$ cat src/rtl/io_unit.sv
// I/O unit for cin_int/out: RX bytes are buffered and packed little-endian into
// 32-bit words, and TX bytes are buffered and drained to the UART transmitter.
module io_unit #(
    parameter int unsigned RX_DEPTH = 64,
    parameter int unsigned TX_DEPTH = 64
) (
    input  logic        clk,
    input  logic        rstn,
    input  logic        in_issued,
    input  logic        out_issued,
    input  logic [31:0] out_data,
    output logic [31:0] in_data,
    output logic        in_valid,
    output logic        io_stall,
    input  logic [7:0]  rx_data,
    input  logic        rx_valid,
    output logic [7:0]  tx_data,
    output logic        tx_start,
    input  logic        tx_busy,
    output logic        rx_overflow
);
    localparam int unsigned RX_AW = $clog2(RX_DEPTH);
    localparam int unsigned TX_AW = $clog2(TX_DEPTH);

    typedef enum logic [1:0] {IDLE, GATHER, DONE} in_state_t;
    typedef enum logic {T_IDLE, T_GUARD} tx_state_t;

    in_state_t in_state, in_next;
    tx_state_t tx_state, tx_next;

    logic [7:0]       rx_mem [RX_DEPTH];
    logic [RX_AW-1:0] rx_wptr, rx_rptr;
    logic [RX_AW:0]   rx_count;
    logic             rx_empty, rx_full, rx_wr, rx_pop;

    logic [7:0]       tx_mem [TX_DEPTH];
    logic [TX_AW-1:0] tx_wptr, tx_rptr;
    logic [TX_AW:0]   tx_count;
    logic             tx_empty, tx_full, tx_push, tx_pop;

    logic [1:0]       byte_cnt;
    logic [31:0]      word;
    logic             unused_hi;

    assign unused_hi = ^out_data[31:8];

    assign rx_empty = (rx_count == '0);
    assign rx_full  = (rx_count == (RX_AW + 1)'(RX_DEPTH));
    // A full FIFO still accepts a byte when the head is popped in the same cycle.
    assign rx_wr    = rx_valid & (~rx_full | rx_pop);

    assign tx_empty = (tx_count == '0);
    assign tx_full  = (tx_count == (TX_AW + 1)'(TX_DEPTH));
    assign tx_push  = out_issued & ~in_issued & ~tx_full;
    assign tx_pop   = tx_start;

    assign io_stall = (in_issued & (in_state != DONE)) | (out_issued & ~in_issued & tx_full);
    assign in_data  = word;

    always_ff @(posedge clk) begin
        if (rx_wr) rx_mem[rx_wptr] <= rx_data;
        if (tx_push) tx_mem[tx_wptr] <= out_data[7:0];
    end

    always_ff @(posedge clk or negedge rstn) begin
        if (!rstn) begin
            rx_wptr     <= '0;
            rx_rptr     <= '0;
            rx_count    <= '0;
            rx_overflow <= 1'b0;
        end else begin
            if (rx_wr) rx_wptr <= rx_wptr + RX_AW'(1);
            if (rx_pop) rx_rptr <= rx_rptr + RX_AW'(1);
            case ({rx_wr, rx_pop})
                2'b10:   rx_count <= rx_count + (RX_AW + 1)'(1);
                2'b01:   rx_count <= rx_count - (RX_AW + 1)'(1);
                default: rx_count <= rx_count;
            endcase
            if (rx_valid && !rx_wr) rx_overflow <= 1'b1;
        end
    end

    always_ff @(posedge clk or negedge rstn) begin
        if (!rstn) begin
            tx_wptr  <= '0;
            tx_rptr  <= '0;
            tx_count <= '0;
        end else begin
            if (tx_push) tx_wptr <= tx_wptr + TX_AW'(1);
            if (tx_pop) tx_rptr <= tx_rptr + TX_AW'(1);
            case ({tx_push, tx_pop})
                2'b10:   tx_count <= tx_count + (TX_AW + 1)'(1);
                2'b01:   tx_count <= tx_count - (TX_AW + 1)'(1);
                default: tx_count <= tx_count;
            endcase
        end
    end

    always_ff @(posedge clk or negedge rstn) begin
        if (!rstn) begin
            in_state <= IDLE;
            tx_state <= T_IDLE;
        end else begin
            in_state <= in_next;
            tx_state <= tx_next;
        end
    end

    always_comb begin
        in_next  = in_state;
        rx_pop   = 1'b0;
        in_valid = 1'b0;
        case (in_state)
            IDLE: begin
                if (in_issued) in_next = GATHER;
            end
            GATHER: begin
                if (!rx_empty) begin
                    rx_pop = 1'b1;
                    if (byte_cnt == 2'd3) in_next = DONE;
                end
            end
            DONE: begin
                in_valid = 1'b1;
                in_next  = IDLE;
            end
            default: in_next = IDLE;
        endcase
    end

    always_ff @(posedge clk or negedge rstn) begin
        if (!rstn) begin
            byte_cnt <= '0;
            word     <= '0;
        end else if (in_state == IDLE && in_issued) begin
            byte_cnt <= '0;
            word     <= '0;
        end else if (rx_pop) begin
            word[{byte_cnt, 3'b000} +: 8] <= rx_mem[rx_rptr];
            byte_cnt <= byte_cnt + 2'd1;
        end
    end

    // The guard cycle covers the transmitter's one-cycle tx_busy rise latency.
    always_comb begin
        tx_next  = tx_state;
        tx_start = 1'b0;
        tx_data  = '0;
        case (tx_state)
            T_IDLE: begin
                if (!tx_empty && !tx_busy) begin
                    tx_start = 1'b1;
                    tx_data  = tx_mem[tx_rptr];
                    tx_next  = T_GUARD;
                end
            end
            T_GUARD: tx_next = T_IDLE;
            default: tx_next = T_IDLE;
        endcase
    end
endmodule
$ cat config.mk
export PLATFORM = ihp-sg13g2
export DESIGN_NAME = io_unit
export DESIGN_NICKNAME = d
export VERILOG_FILES = /design/src/rtl/io_unit.sv
export SDC_FILE = /design/constraint.sdc
export NUM_CORES = 1
export LEC_CHECK = 0
export BUFFER_PORTS_ARGS = -buffer_cell sg13g2_buf_2
export CAP_MARGIN = 25
export CORE_ASPECT_RATIO = 1.2
export CORE_MARGIN = 20
export CORE_UTILIZATION = 50
export DETAILED_ROUTE_END_ITERATION = 10
export GPL_TIMING_DRIVEN = 0
export HOLD_SLACK_MARGIN = 0.05
export PLACE_DENSITY = 0.69
export SLEW_MARGIN = 0
export SYNTH_ARGS = -nofsm -noshare
export SYNTH_HDL_FRONTEND = slang
export SYNTH_SLANG_ARGS = --single-unit
$ cat constraint.sdc
create_clock -name clk -period 4.42 [get_ports clk]
set_clock_uncertainty 0.05 [all_clocks]
set_input_delay 0.442 -clock clk [delete_from_list [all_inputs] [get_ports clk]]
set_output_delay 0.442 -clock clk [all_outputs]
set_load 0.01 [all_outputs]
## After elaboration in Yosys (flattened, before gate mapping)

Memory sizes are Yosys's and may differ from the RTL's.
Index checks and enable logic that the tools add are counted.

| word-level totals | value |
|---|---|
| bits in latches | 0 |
| word-level logic and storage cells | 85 |
| bits in read-only memories | 0 |
| memories | 2 |
| register bits after elaboration | 76 |
| bits of input ports | 46 |
| bits in writable memories | 1,024 |
| output and inout bits | 44 |

Memory list:

| name | depth | width | read ports | clocked after memory_dff | wr ports | RTL line | text |
|---|---|---|---|---|---|---|---|
| rx_mem | 64 | 8 | 1 | 0 | 1 | 31 | `logic [7:0] rx_mem [RX_DEPTH];` |
| tx_mem | 64 | 8 | 1 | 0 | 1 | 36 | `logic [7:0] tx_mem [TX_DEPTH];` |

| cells by class | value |
|---|---|
| add/subtract/negate cells | 10 |
| reduce and logical (&&, ||, !) cells | 13 |
| equality and inequality tests | 13 |
| multiply operators | 0 |
| div/mod/pow operators | 0 |
| $lt $le $gt $ge | 0 |
| shifts and indexed selects | 2 |
| multiplexer cells | 23 |
| bitwise logic cells | 11 |

Operators with widths:

| kind | number |
|---|---|
| 2-to-1 mux 32 bit | 2 |
| bitwise mux 32 bit | 1 |
| variable shift 8 x 7 -> 32 bit, first input constant | 1 |
| variable part select 8 x 7 -> 32 bit | 1 |
| case mux 7 bit (2 select lines) | 2 |
| adder 6 x 1 -> 6 bit, second input constant | 4 |
| 2-to-1 mux 8 bit | 2 |
| adder 7 x 1 -> 7 bit, second input constant | 2 |
| == test 7 bit, second input constant | 2 |
| zero test 7 bit | 2 |
| subtractor 7 x 1 -> 7 bit, second input constant | 2 |
| 2-to-1 mux 2 bit | 5 |
| 2-to-1 mux 1 bit | 9 |
| == test 2 bit, second input constant | 4 |
| != test 2 bit, second input constant | 4 |
| negator 5 -> 7 bit | 1 |
| == test 2 x 1 -> 1 bit, second input constant | 3 |
| nonzero test 2 bit | 3 |
| bitwise AND 1 bit | 5 |
| NOT 1 bit | 4 |
| case mux 2 bit (2 select lines) | 1 |
| logical AND 1 bit | 3 |
| zero test 1 bit | 3 |
| AND reduction 3 bit | 1 |
| 4 further kinds | 5 |

## Logic depth before layout (Yosys ltp)

Gate-level depths: netlist (run 1).

| depth | value |
|---|---|
| word-level depth | 7 |
| depth in mapped cells | 12 |
| mapped depth without buffers | 7 |

## Worst setup path after synthesis (run 1)

OpenSTA, ideal clock, no wires.

| path | value |
|---|---|
| path type | flip-flop to output port |
| from | register tx_rptr[0] |
| to | output port tx_data[0] |
| arrival | 1.257 ns |
| data required time | 3.928 ns |
| buffers on the path | 3 |
| stages on the path, launching flop included | 8 |
| setup slack | 2.671 ns |
| path through | dfrbpq_1 -> buf_2 -> buf_2 -> buf_4 -> mux4_1 -> mux4_1 -> a22oi_1 -> o21ai_1 |

| on the way | value |
|---|---|
| cells in the longest elaborated chain, start to end | 3 |

RTL lines:

| what | RTL line | text |
|---|---|---|
| start: declaration | 37 | `logic [TX_AW-1:0] tx_wptr, tx_rptr;` |
| start signal: assignment | 90 | `if (tx_pop) tx_rptr <= tx_rptr + TX_AW'(1);` |
| memory read (64 x 8 bit) | n/a |  |
| 2-to-1 mux 8 bit | 151 | `if (!tx_empty && !tx_busy) begin` |
| 2-to-1 mux 8 bit | 149 | `case (tx_state)` |
| end: declaration | 17 | `output logic [7:0] tx_data,` |

No other way between the ends.

## Worst setup path after layout (run 1)

| path | value |
|---|---|
| from | register rx_rptr[0] |
| to | register word[23] (netlist: in_data[23]) |

| on the way | value |
|---|---|
| cells in the longest elaborated chain, start to end | 5 |

RTL lines:

| what | RTL line | text |
|---|---|---|
| start: declaration | 32 | `logic [RX_AW-1:0] rx_wptr, rx_rptr;` |
| start signal: assignment | 73 | `if (rx_pop) rx_rptr <= rx_rptr + RX_AW'(1);` |
| memory read (64 x 8 bit) | n/a |  |
| variable part select 8 x 7 -> 32 bit | 139 | `word[{byte_cnt, 3'b000} +: 8] <= rx_mem[rx_rptr];` |
| bitwise mux 32 bit | 139 |  |
| 2-to-1 mux 32 bit | 138 | `end else if (rx_pop) begin` |
| 2-to-1 mux 32 bit | 135 | `end else if (in_state == IDLE && in_issued) begin` |
| end signal: indexed assignment | 139 |  |
| end: declaration | 42 | `logic [31:0] word;` |

No other way between the ends. The select of a mux whose other input is x is not followed.
A chain may end at the register's enable or synchronous reset.

==> impl_metrics.yaml, run 1 <==
status:
  violations: "fanout limit"
  outcome: "finished with violations"
final_layout:
  drive_gt1_share_pct: 11.8
  final_area_um2: 115000
  final_cell_mix: "1,100 x dfrbpq_1, 1,047 x mux2_1, 1,024 x tiehi"
  areaGrowthSynthToFinish_pct: 19.2
  antennaDiodeCount: 0
  nets: 5089
  final_common_cell: "dfrbpq_1"
critical_path:
  critPathCaptureType: "register"
  r2r_start: "rx_rptr[0]"
  cp-start-kind: "register"
  cp_data_required_time_ns: 4.67
  path_class: "reg2reg"
  cp_max_fo: 8
  reg2reg_setup_slack_ns: 0.57
  worstPathArrival_ns: 4.10
  worstRegToRegCells: 12
  rr_endpoint: "in_data[23]"
floorplan:
  die_height_um: 520
  rows: 126
  die_w_um: 440
  tap_cells: 0
  ios: 90
  floorplan.die_area_um2: 229000
  core_area_um2: 190000
  start_util_pct: 50.5
clock_network:
  cts_tree: "done"
  path_clk_slew_ns: 0.03
  cts_setup_buffers: 0
  htree_levels: 5
  cts_resized: 0
  hold_buffers: 0
  cts_buffers: 187
  clock_path_buffers: 4
  cts_root_buf: "buf_16"
  cts_sinks: 1100
  clk_latency_ns: 0.42
synth:
  synth.avg_cell_area_um2: 27.0
  synth-main-ff-cell: "dfrbpq_1"
  synth_cell_types: 42
  ys_ff_latch: 1100
  syn_inst: 3554
  yosysSeqAreaShare_pct: 56.1
  yosys_warnings: 1
  syn-cell-area_um2: 96100
timing:
  worstMarginPinSlew_ns: 0.672
  setup_viol: 0
  finalHoldViolations: 0
  maxSlewViolCount: 0
  tns_ns: 0
  fmax_mhz: 260
  post-route-min-period_ns: 3.85
  fin_crit_sh_pct: 87.1
  drv_fanout: 1
  rsz0062_at_grt: "false"
  maxSlewHeadroom_pct: 73.2
route:
  ant_nets: 0
  drt_wl_total_um: 223000
  drc: 0
  wl_per_cell_um: 44.1
  vias_per_cell: 6.51
  first_pass_iters: 5
  via_count: 32900
  drt-initial-drc-count: 2402
global_routing:
  grt_pass1_vias: 34000
  busiest_layer: "Metal2"
  grt_first_pass_wirelength_um: 309000
  grt_max_degree: 17
  grt_overflow: 0
  use_metal2_pct: 31.2
  gr-usage-metal4_pct: 2.16
  antenna_found_initial: 4
  grt_use_metal3_pct: 17.6
  grt_usage_pct: 12.4
placement:
  io_buffers: 47
  place_area_um2: 106000
  gp_congestion: 0.494
  dp_hpwl_um: 171000
worst_hold_path:
  hold_class: "in2reg"
  hold_depth: 3
  hold_end: "rx_count[6]"
  hold_start: "rx_valid"
job:
  drv_cap: 0
power_and_ir_drop:
  ir_drop_v: 0.0121
  power_density_nw_per_um2: 331
  p_leak_nw: 5610
[power by group]
| part | total (mW) | internal, mW | switching (mW) |
|---|---|---|---|
| Sequential | 18.1 | 17.2 | 0.889 |
| Clock | 9.68 | 6.48 | 3.19 |
| Combinational | 10.2 | 5.54 | 4.65 |
[per-layer routing]
| metal | vias up | routed length, µm |
|---|---|---|
| Metal5 | - | 255 |
| Metal4 | 26 | 16800 |
| Metal3 | 1016 | 87900 |
| Metal2 | 15800 | 118000 |
| Metal1 | 16000 | - |
[how the worst max path moves through the flow]
stage,start,end,depth (start not counted)
6_report,rx_rptr[0],in_data[23],12
5_1_grt,rx_rptr[0],in_data[23],12
4_1_cts,rx_rptr[0],in_data[23],12
3_5_place_dp,rx_rptr[0],in_data[23],12
3_3_place_gp,tx_rptr[2],tx_data[7],8
2_1_floorplan,tx_rptr[0],tx_data[0],7
[Yosys cell counts (3+ instances only)]
master	instances	share of area, %
a21o_1	26	0.34
a21oi_1	28	0.26
a221oi_1	10	0.15
a22oi_1	20	0.23
and2_1	35	0.33
and3_1	28	0.37
buf_1	143	1.1
buf_16	20	0.94
buf_2	67	0.63
buf_4	136	2.1
buf_8	56	1.4
dfrbpq_1	1100	56
dlygate4sd2_1	8	0.12
inv_1	16	0.091
mux2_1	1047	20
mux2_2	25	0.52
mux4_1	269	11
nand2_1	104	0.79
nand2_2	10	0.11
nand2b_1	39	0.37
nand2b_2	3	0.045
nand3_1	28	0.26
nand3b_1	6	0.079
nand4_1	16	0.18
nor2_1	98	0.74
nor2_2	22	0.25
nor2b_1	12	0.11
nor3_1	35	0.33
nor3_2	6	0.10
nor4_1	27	0.31
o21ai_1	56	0.53
or2_1	9	0.085
or3_1	3	0.040
xnor2_1	27	0.41
xor2_1	8	0.12
[worst max-delay path, cell delays in order (launching register included)]
cell	delay (ns)
dfrbpq_1	0.18
buf_8	0.09
buf_1	0.46
buf_8	0.22
buf_1	0.44
buf_8	0.21
buf_1	0.48
buf_8	0.22
buf_1	0.28
mux4_1	0.32
o21ai_1	0.10
nor4_2	0.44
a21o_1	0.22
[per-stage QoR]
step	worst slack (ns)	hold WS (ns)	util [%]	total power [mW]	std cells
2_1_floorplan	2.67	0.221	-	24.9	4577
3_3_place_gp	1.96	0.226	54.6	27.6	4624
3_5_place_dp	0.484	0.235	55.5	28.3	4854
4_1_cts	0.508	0.0593	60.2	37.9	5052
5_1_grt	0.355	0.0645	60.2	39.0	5052
6_report	0.570	0.152	60.2	37.9	5052
[flip-flops by register name, indices dropped and copies added, names as in the netlist]
| signal | count |
|---|---|
| rx_overflow | 1 |
| in_data | 32 |
| tx_rptr | 6 |
| rx_count | 7 |
| rx_mem | 512 |
| tx_state | 1 |
| tx_mem | 512 |
| tx_count | 7 |
| byte_cnt | 2 |
| rx_rptr | 6 |
| in_state | 2 |
| rx_wptr | 6 |
| tx_wptr | 6 |
[cells by family (layout without fill, tap and decap cells)]
family                 Yosys count  in the layout  share of synthesized area (%)
flip-flops                    1100           1100                           56.1
other                            1           1024                        0.00755
multiplexers                  1341           1341                           30.9
XOR/XNOR                        35             35                          0.529
AO/OA/AOI/OAI                  140            140                           1.51
buffers and inverters          450            925                           6.33
AND/OR/NAND/NOR                487            487                           4.60
[final cells by class]
| type | instances | area [µm²] |
|---|---|---|
| sequential | 1100 | 53900 |
| inverter | 20 | 123 |
| buffer | 430 | 5960 |
| tie | 1024 | 7430 |
| multi-input combinational | 2003 | 36100 |
| clock buffer | 197 | 8940 |
| clock inverter | 1 | 10.9 |
| fill | 8927 | 75900 |
| timing repair buffer | 277 | 2100 |
(Power assumes the default switching activity.)
==> run 2: changes to the inputs <==
Settings changed: GPL_ROUTABILITY_DRIVEN set to 0, RECOVER_POWER set to 25.
Clock period 4.42 ns to 4.6 ns, I/O delays scaled along.
==> run 2 against run 1 <==
The flow still finishes with violations (fanout limit). Final cell count is the same. Flip-flop and latch count is the same. Cell area shrank 0.46%. Sequential power shrank 4%. Count of clock-buffer cells in the layout is the same. Register-to-register slack gained 0.22 ns. Global-route usage is the same. Non-clock buffer count is the same. Routed wire length grew 0.13%. Maximum frequency grew 1.1%. Clock power shrank 3.9%. Worst hold slack gained 0.017 ns.
==> impl_metrics.yaml, run 2 (same netlist as run 1, synthesis figures left out) <==
floorplan:
  rows: 126
  tap_cells: 0
  die_w_um: 440
  core_area_um2: 190000
  ios: 90
  start_util_pct: 50.5
  die_height_um: 520
  floorplan.die_area_um2: 229000
timing:
  tns_ns: 0
  finalHoldViolations: 0
  maxSlewHeadroom_pct: 73.1
  maxSlewViolCount: 0
  fmax_mhz: 263
  post-route-min-period_ns: 3.81
  drv_fanout: 1
  setup_viol: 0
  fin_crit_sh_pct: 82.8
  rsz0062_at_grt: "false"
  worstMarginPinSlew_ns: 0.675
power_and_ir_drop:
  ir_drop_v: 0.0116
  p_leak_nw: 5620
  power_density_nw_per_um2: 319
clock_network:
  cts_root_buf: "buf_16"
  cts_buffers: 187
  path_clk_slew_ns: 0.03
  htree_levels: 5
  cts_sinks: 1100
  cts_setup_buffers: 0
  clk_latency_ns: 0.43
  cts_tree: "done"
  clock_path_buffers: 4
  hold_buffers: 0
  cts_resized: 0
critical_path:
  worstRegToRegCells: 12
  critPathCaptureType: "register"
  path_class: "reg2reg"
  worstPathArrival_ns: 4.06
  cp_data_required_time_ns: 4.85
  cp-start-kind: "register"
  cp_max_fo: 8
route:
  vias_per_cell: 6.53
  via_count: 33000
  first_pass_iters: 5
  drt_wl_total_um: 223000
  drc: 0
  wl_per_cell_um: 44.2
  drt-initial-drc-count: 2385
  ant_nets: 0
worst_hold_path:
  hold_depth: 3
  hold_class: "in2reg"
final_layout:
  drive_gt1_share_pct: 9.92
  antennaDiodeCount: 0
  nets: 5089
  final_util_pct: 59.9
  final_cell_mix: "1,100 x dfrbpq_1, 1,047 x mux2_1, 1,024 x tiehi"
  areaGrowthSynthToFinish_pct: 18.7
  final_common_cell: "dfrbpq_1"
placement:
  dp_hpwl_um: 171000
  io_buffers: 47
global_routing:
  antenna_found_initial: 4
  grt_pass1_vias: 34000
  grt_first_pass_wirelength_um: 309000
  grt_overflow: 0
  grt_max_degree: 17
  grt_usage_pct: 12.4
status:
  outcome: "finished with violations"
  violations: "fanout limit"
job:
  drv_cap: 0
[run 2: cell types whose count changed in the layout (fill, tap and decap cells not counted), sizes merged]
| cell | previous run | this run |
|---|---|---|
| dlygate4sd2 | 8 | 10 |
| buf | 896 | 894 |
[run 2: final cells by class]
| cell class | count | area, µm² |
|---|---|---|
| fill | 8983 | 76400 |
| sequential | 1100 | 53900 |
| multi-input combinational | 2003 | 36100 |
| clock buffer | 197 | 8940 |
| tie | 1024 | 7430 |
| buffer | 430 | 5540 |
| timing repair buffer | 277 | 2030 |
| inverter | 20 | 118 |
| clock inverter | 1 | 10.9 |
[run 2: final timing paths]
| path | start | to | slack, ns |
|---|---|---|---|
| worst min register to register | in_data[6] | in_data[6] | 0.24 |
| max in group asynchronous | rstn | in_data[23] | 2.89 |
| min in group asynchronous | rstn | tx_wptr[5] | 0.52 |
| worst min-delay path | rx_valid | rx_count[6] | 0.17 |
| worst max-delay path | rx_rptr[0] | in_data[23] | 0.79 |
| worst max register to register | rx_rptr[0] | in_data[23] | 0.79 |
[run 2: report_power, final]
part | switching [mW] | internal, mW
registers | 0.847 | 16.5
logic | 4.47 | 5.26
clock network | 3.07 | 6.23
total | 8.38 | 28.0
[run 2: worst max-delay path: stages (launching register included)]
cell	delay [ns]
dfrbpq_1	0.18
buf_8	0.09
buf_1	0.43
buf_8	0.22
buf_1	0.43
buf_8	0.21
buf_1	0.48
buf_8	0.22
buf_1	0.29
mux4_1	0.32
o21ai_1	0.10
nor4_2	0.44
a21o_1	0.22
[run 2: layer usage]
layer   routed length [µm]  track usage (%)
Metal5                 193           0.0265
Metal3               88400             17.6
Metal4               16500             2.16
Metal2              118000             31.2
[run 2: metrics by stage]
stage	power [mW]	instance area [µm²]	instances	hold slack, ns	setup slack (ns)
2_1_floorplan	23.9	104000	4577	0.221	2.83
3_3_place_gp	26.5	104000	4624	0.226	2.13
3_5_place_dp	27.2	106000	4854	0.235	0.664
4_1_cts	36.5	115000	5052	0.0773	0.688
5_1_grt	37.4	114000	5052	0.0825	0.535
6_report	36.4	114000	5052	0.170	0.793
==> run 3: changes to the inputs <==
Settings changed: PLACE_DENSITY 0.69 to 0.71.
Clock period 4.6 ns to 3.35 ns, I/O delays scaled along.
==> run 3 against run 2 <==
The flow still finishes with violations (fanout limit). Utilization up 0.22 points. Sequential share of layout area fell by 0.17 points. Count of clock-buffer cells in the layout did not move. Power rose by 37%. Combinational power is 38% higher. Cell area increased by 0.37%. Critical path depth stayed put. Die area did not move. Routed wire length decreased by 0.58%. Register-to-register slack worse by 0.68 ns. Non-clock buffer count increased by 18. Largest power group unchanged.
==> impl_metrics.yaml, run 3 (same netlist as run 1, synthesis figures left out) <==
status:
  outcome: "finished with violations"
  violations: "fanout limit"
final_layout:
  areaGrowthSynthToFinish_pct: 19.1
  register_area_um2: 53900
  final_cell_mix: "1,100 x dfrbpq_1, 1,047 x mux2_1, 1,024 x tiehi"
  final_common_cell: "dfrbpq_1"
  nets: 5107
  final_util_pct: 60.1
  drive_gt1_share_pct: 10.6
  antennaDiodeCount: 0
  num-fill-cells: 8787
  multi_input_area_um2: 36100
timing:
  drv_fanout: 1
  finalHoldViolations: 0
  fin_crit_sh_pct: 96.7
  rsz0062_at_grt: "false"
  post-route-min-period_ns: 3.24
  setup_viol: 0
  hold_slack_ns: 0.179
  fmax_mhz: 309
  worstMarginPinSlew_ns: 0.660
  fin_ws_ns: 0.112
  maxSlewHeadroom_pct: 73.7
  maxSlewViolCount: 0
critical_path:
  cp-start-kind: "register"
  critPathCaptureType: "register"
  cp_max_fo: 8
  worstPathArrival_ns: 3.47
  cp_data_required_time_ns: 3.58
  path_class: "reg2reg"
  reg2reg_setup_slack_ns: 0.11
floorplan:
  die_w_um: 440
  tap_cells: 0
  rows: 126
  ios: 90
  core_area_um2: 190000
  start_util_pct: 50.5
  floorplan.die_area_um2: 229000
  die_height_um: 520
route:
  vias_per_cell: 6.50
  wl_metal2_um: 117000
  first_pass_iters: 5
  drc: 0
  drt_wl_total_um: 222000
  dr_wl_metal4_um: 16500
  ant_nets: 0
  wl_per_cell_um: 43.8
  drt-initial-drc-count: 2292
  top_layer: "Metal5"
  via_count: 33000
  wl_metal3_um: 88500
clock_network:
  cts_root_buf: "buf_16"
  cts_buffers: 187
  clk_latency_ns: 0.43
  htree_levels: 5
  path_clk_slew_ns: 0.03
  cts_tree: "done"
  cts_sinks: 1100
  clock_path_buffers: 4
global_routing:
  antenna_found_initial: 5
  grt_first_pass_wirelength_um: 307000
  grt_pass1_vias: 33900
  grt_max_degree: 17
  grt_usage_pct: 12.3
  grt_overflow: 0
power_and_ir_drop:
  p_leak_nw: 5640
  ir_drop_v: 0.00696
  power_density_nw_per_um2: 436
worst_hold_path:
  hold_class: "in2reg"
job:
  drv_cap: 0
placement:
  place_ws_ns: -0.625
  io_buffers: 47
  dp_hpwl_um: 171000
run 3: cell count changes in the layout (fill, tap and decap cells not counted):
| cell | delta |
|---|---|
| buf_16 | +1 |
| dlygate4sd3_1 | +16 |
| buf_4 | +1 |
| buf_1 | -30 |
| buf_2 | +28 |
| nor2_2 | +1 |
| buf_8 | +3 |
| dlygate4sd2_1 | -1 |
| nor2_1 | -1 |
run 3: cell type report:
type                            instances  share of cell area (%)
Clock inverter                          1                 0.00951
Tie cell                             1024                    6.49
Buffer                                430                    4.90
Timing Repair Buffer                  295                    2.08
Clock buffer                          197                    7.81
Sequential cell                      1100                    47.1
Inverter                               20                   0.103
Multi-Input combinational cell       2003                    31.5
run 3: routing by layer:
metal,vias up,GRT usage (%)
Metal2,15900,30.9
Metal4,18,2.16
Metal1,16000,-
Metal5,-,0
Metal3,1011,17.6
run 3: critical path: stages (launching register included):
cell and delay [ns]:
dfrbpq_1 0.18, buf_8 0.09, buf_8 0.09, buf_1 0.42
buf_4 0.24, buf_1 0.31, buf_4 0.22, buf_1 0.35
mux4_1 0.24, a22oi_1 0.24, a21oi_1 0.13, a21oi_1 0.40
o21ai_1 0.13
run 3: final timing paths:
check                      cells after the start        from       endpoint
min in group asynchronous                      2        rstn     tx_wptr[4]
hold / removal                                 3  rx_data[3]  rx_mem[24][3]
setup / recovery                              12  rx_rptr[2]    in_data[22]
setup reg to reg                              12  rx_rptr[2]    in_data[22]
hold reg to reg                                2  in_data[6]     in_data[6]
max in group asynchronous                      6        rstn     rx_wptr[0]
run 3: what timing repair did:
item	4_1_cts	5_1_grt
setup endpoints to repair	35	11
hold buffers	16	0
pin swaps	2	0
setup buffers	2	0
resized for setup	17	5
hold endpoints to repair	25	0
run 3: through the flow:
| step | total power, mW | instance area, µm² | TNS, ns | instances |
|---|---|---|---|---|
| 3_3_place_gp | 36.4 | 104000 | 0 | 4624 |
| 3_5_place_dp | 37.3 | 106000 | -10.22 | 4854 |
| 5_1_grt | 51.3 | 114000 | 0 | 5070 |
| 4_1_cts | 50.0 | 115000 | 0 | 5070 |
| 6_report | 49.9 | 114000 | 0 | 5070 |
| 2_1_floorplan | 32.8 | 104000 | 0 | 4577 |
run 3: where the power goes:
| group | switching, mW | internal [mW] | total, mW |
|---|---|---|---|
| Clock | 4.16 | 8.56 | 12.7 |
| Sequential | 1.17 | 22.7 | 23.8 |
| Combinational | 6.13 | 7.27 | 13.4 |
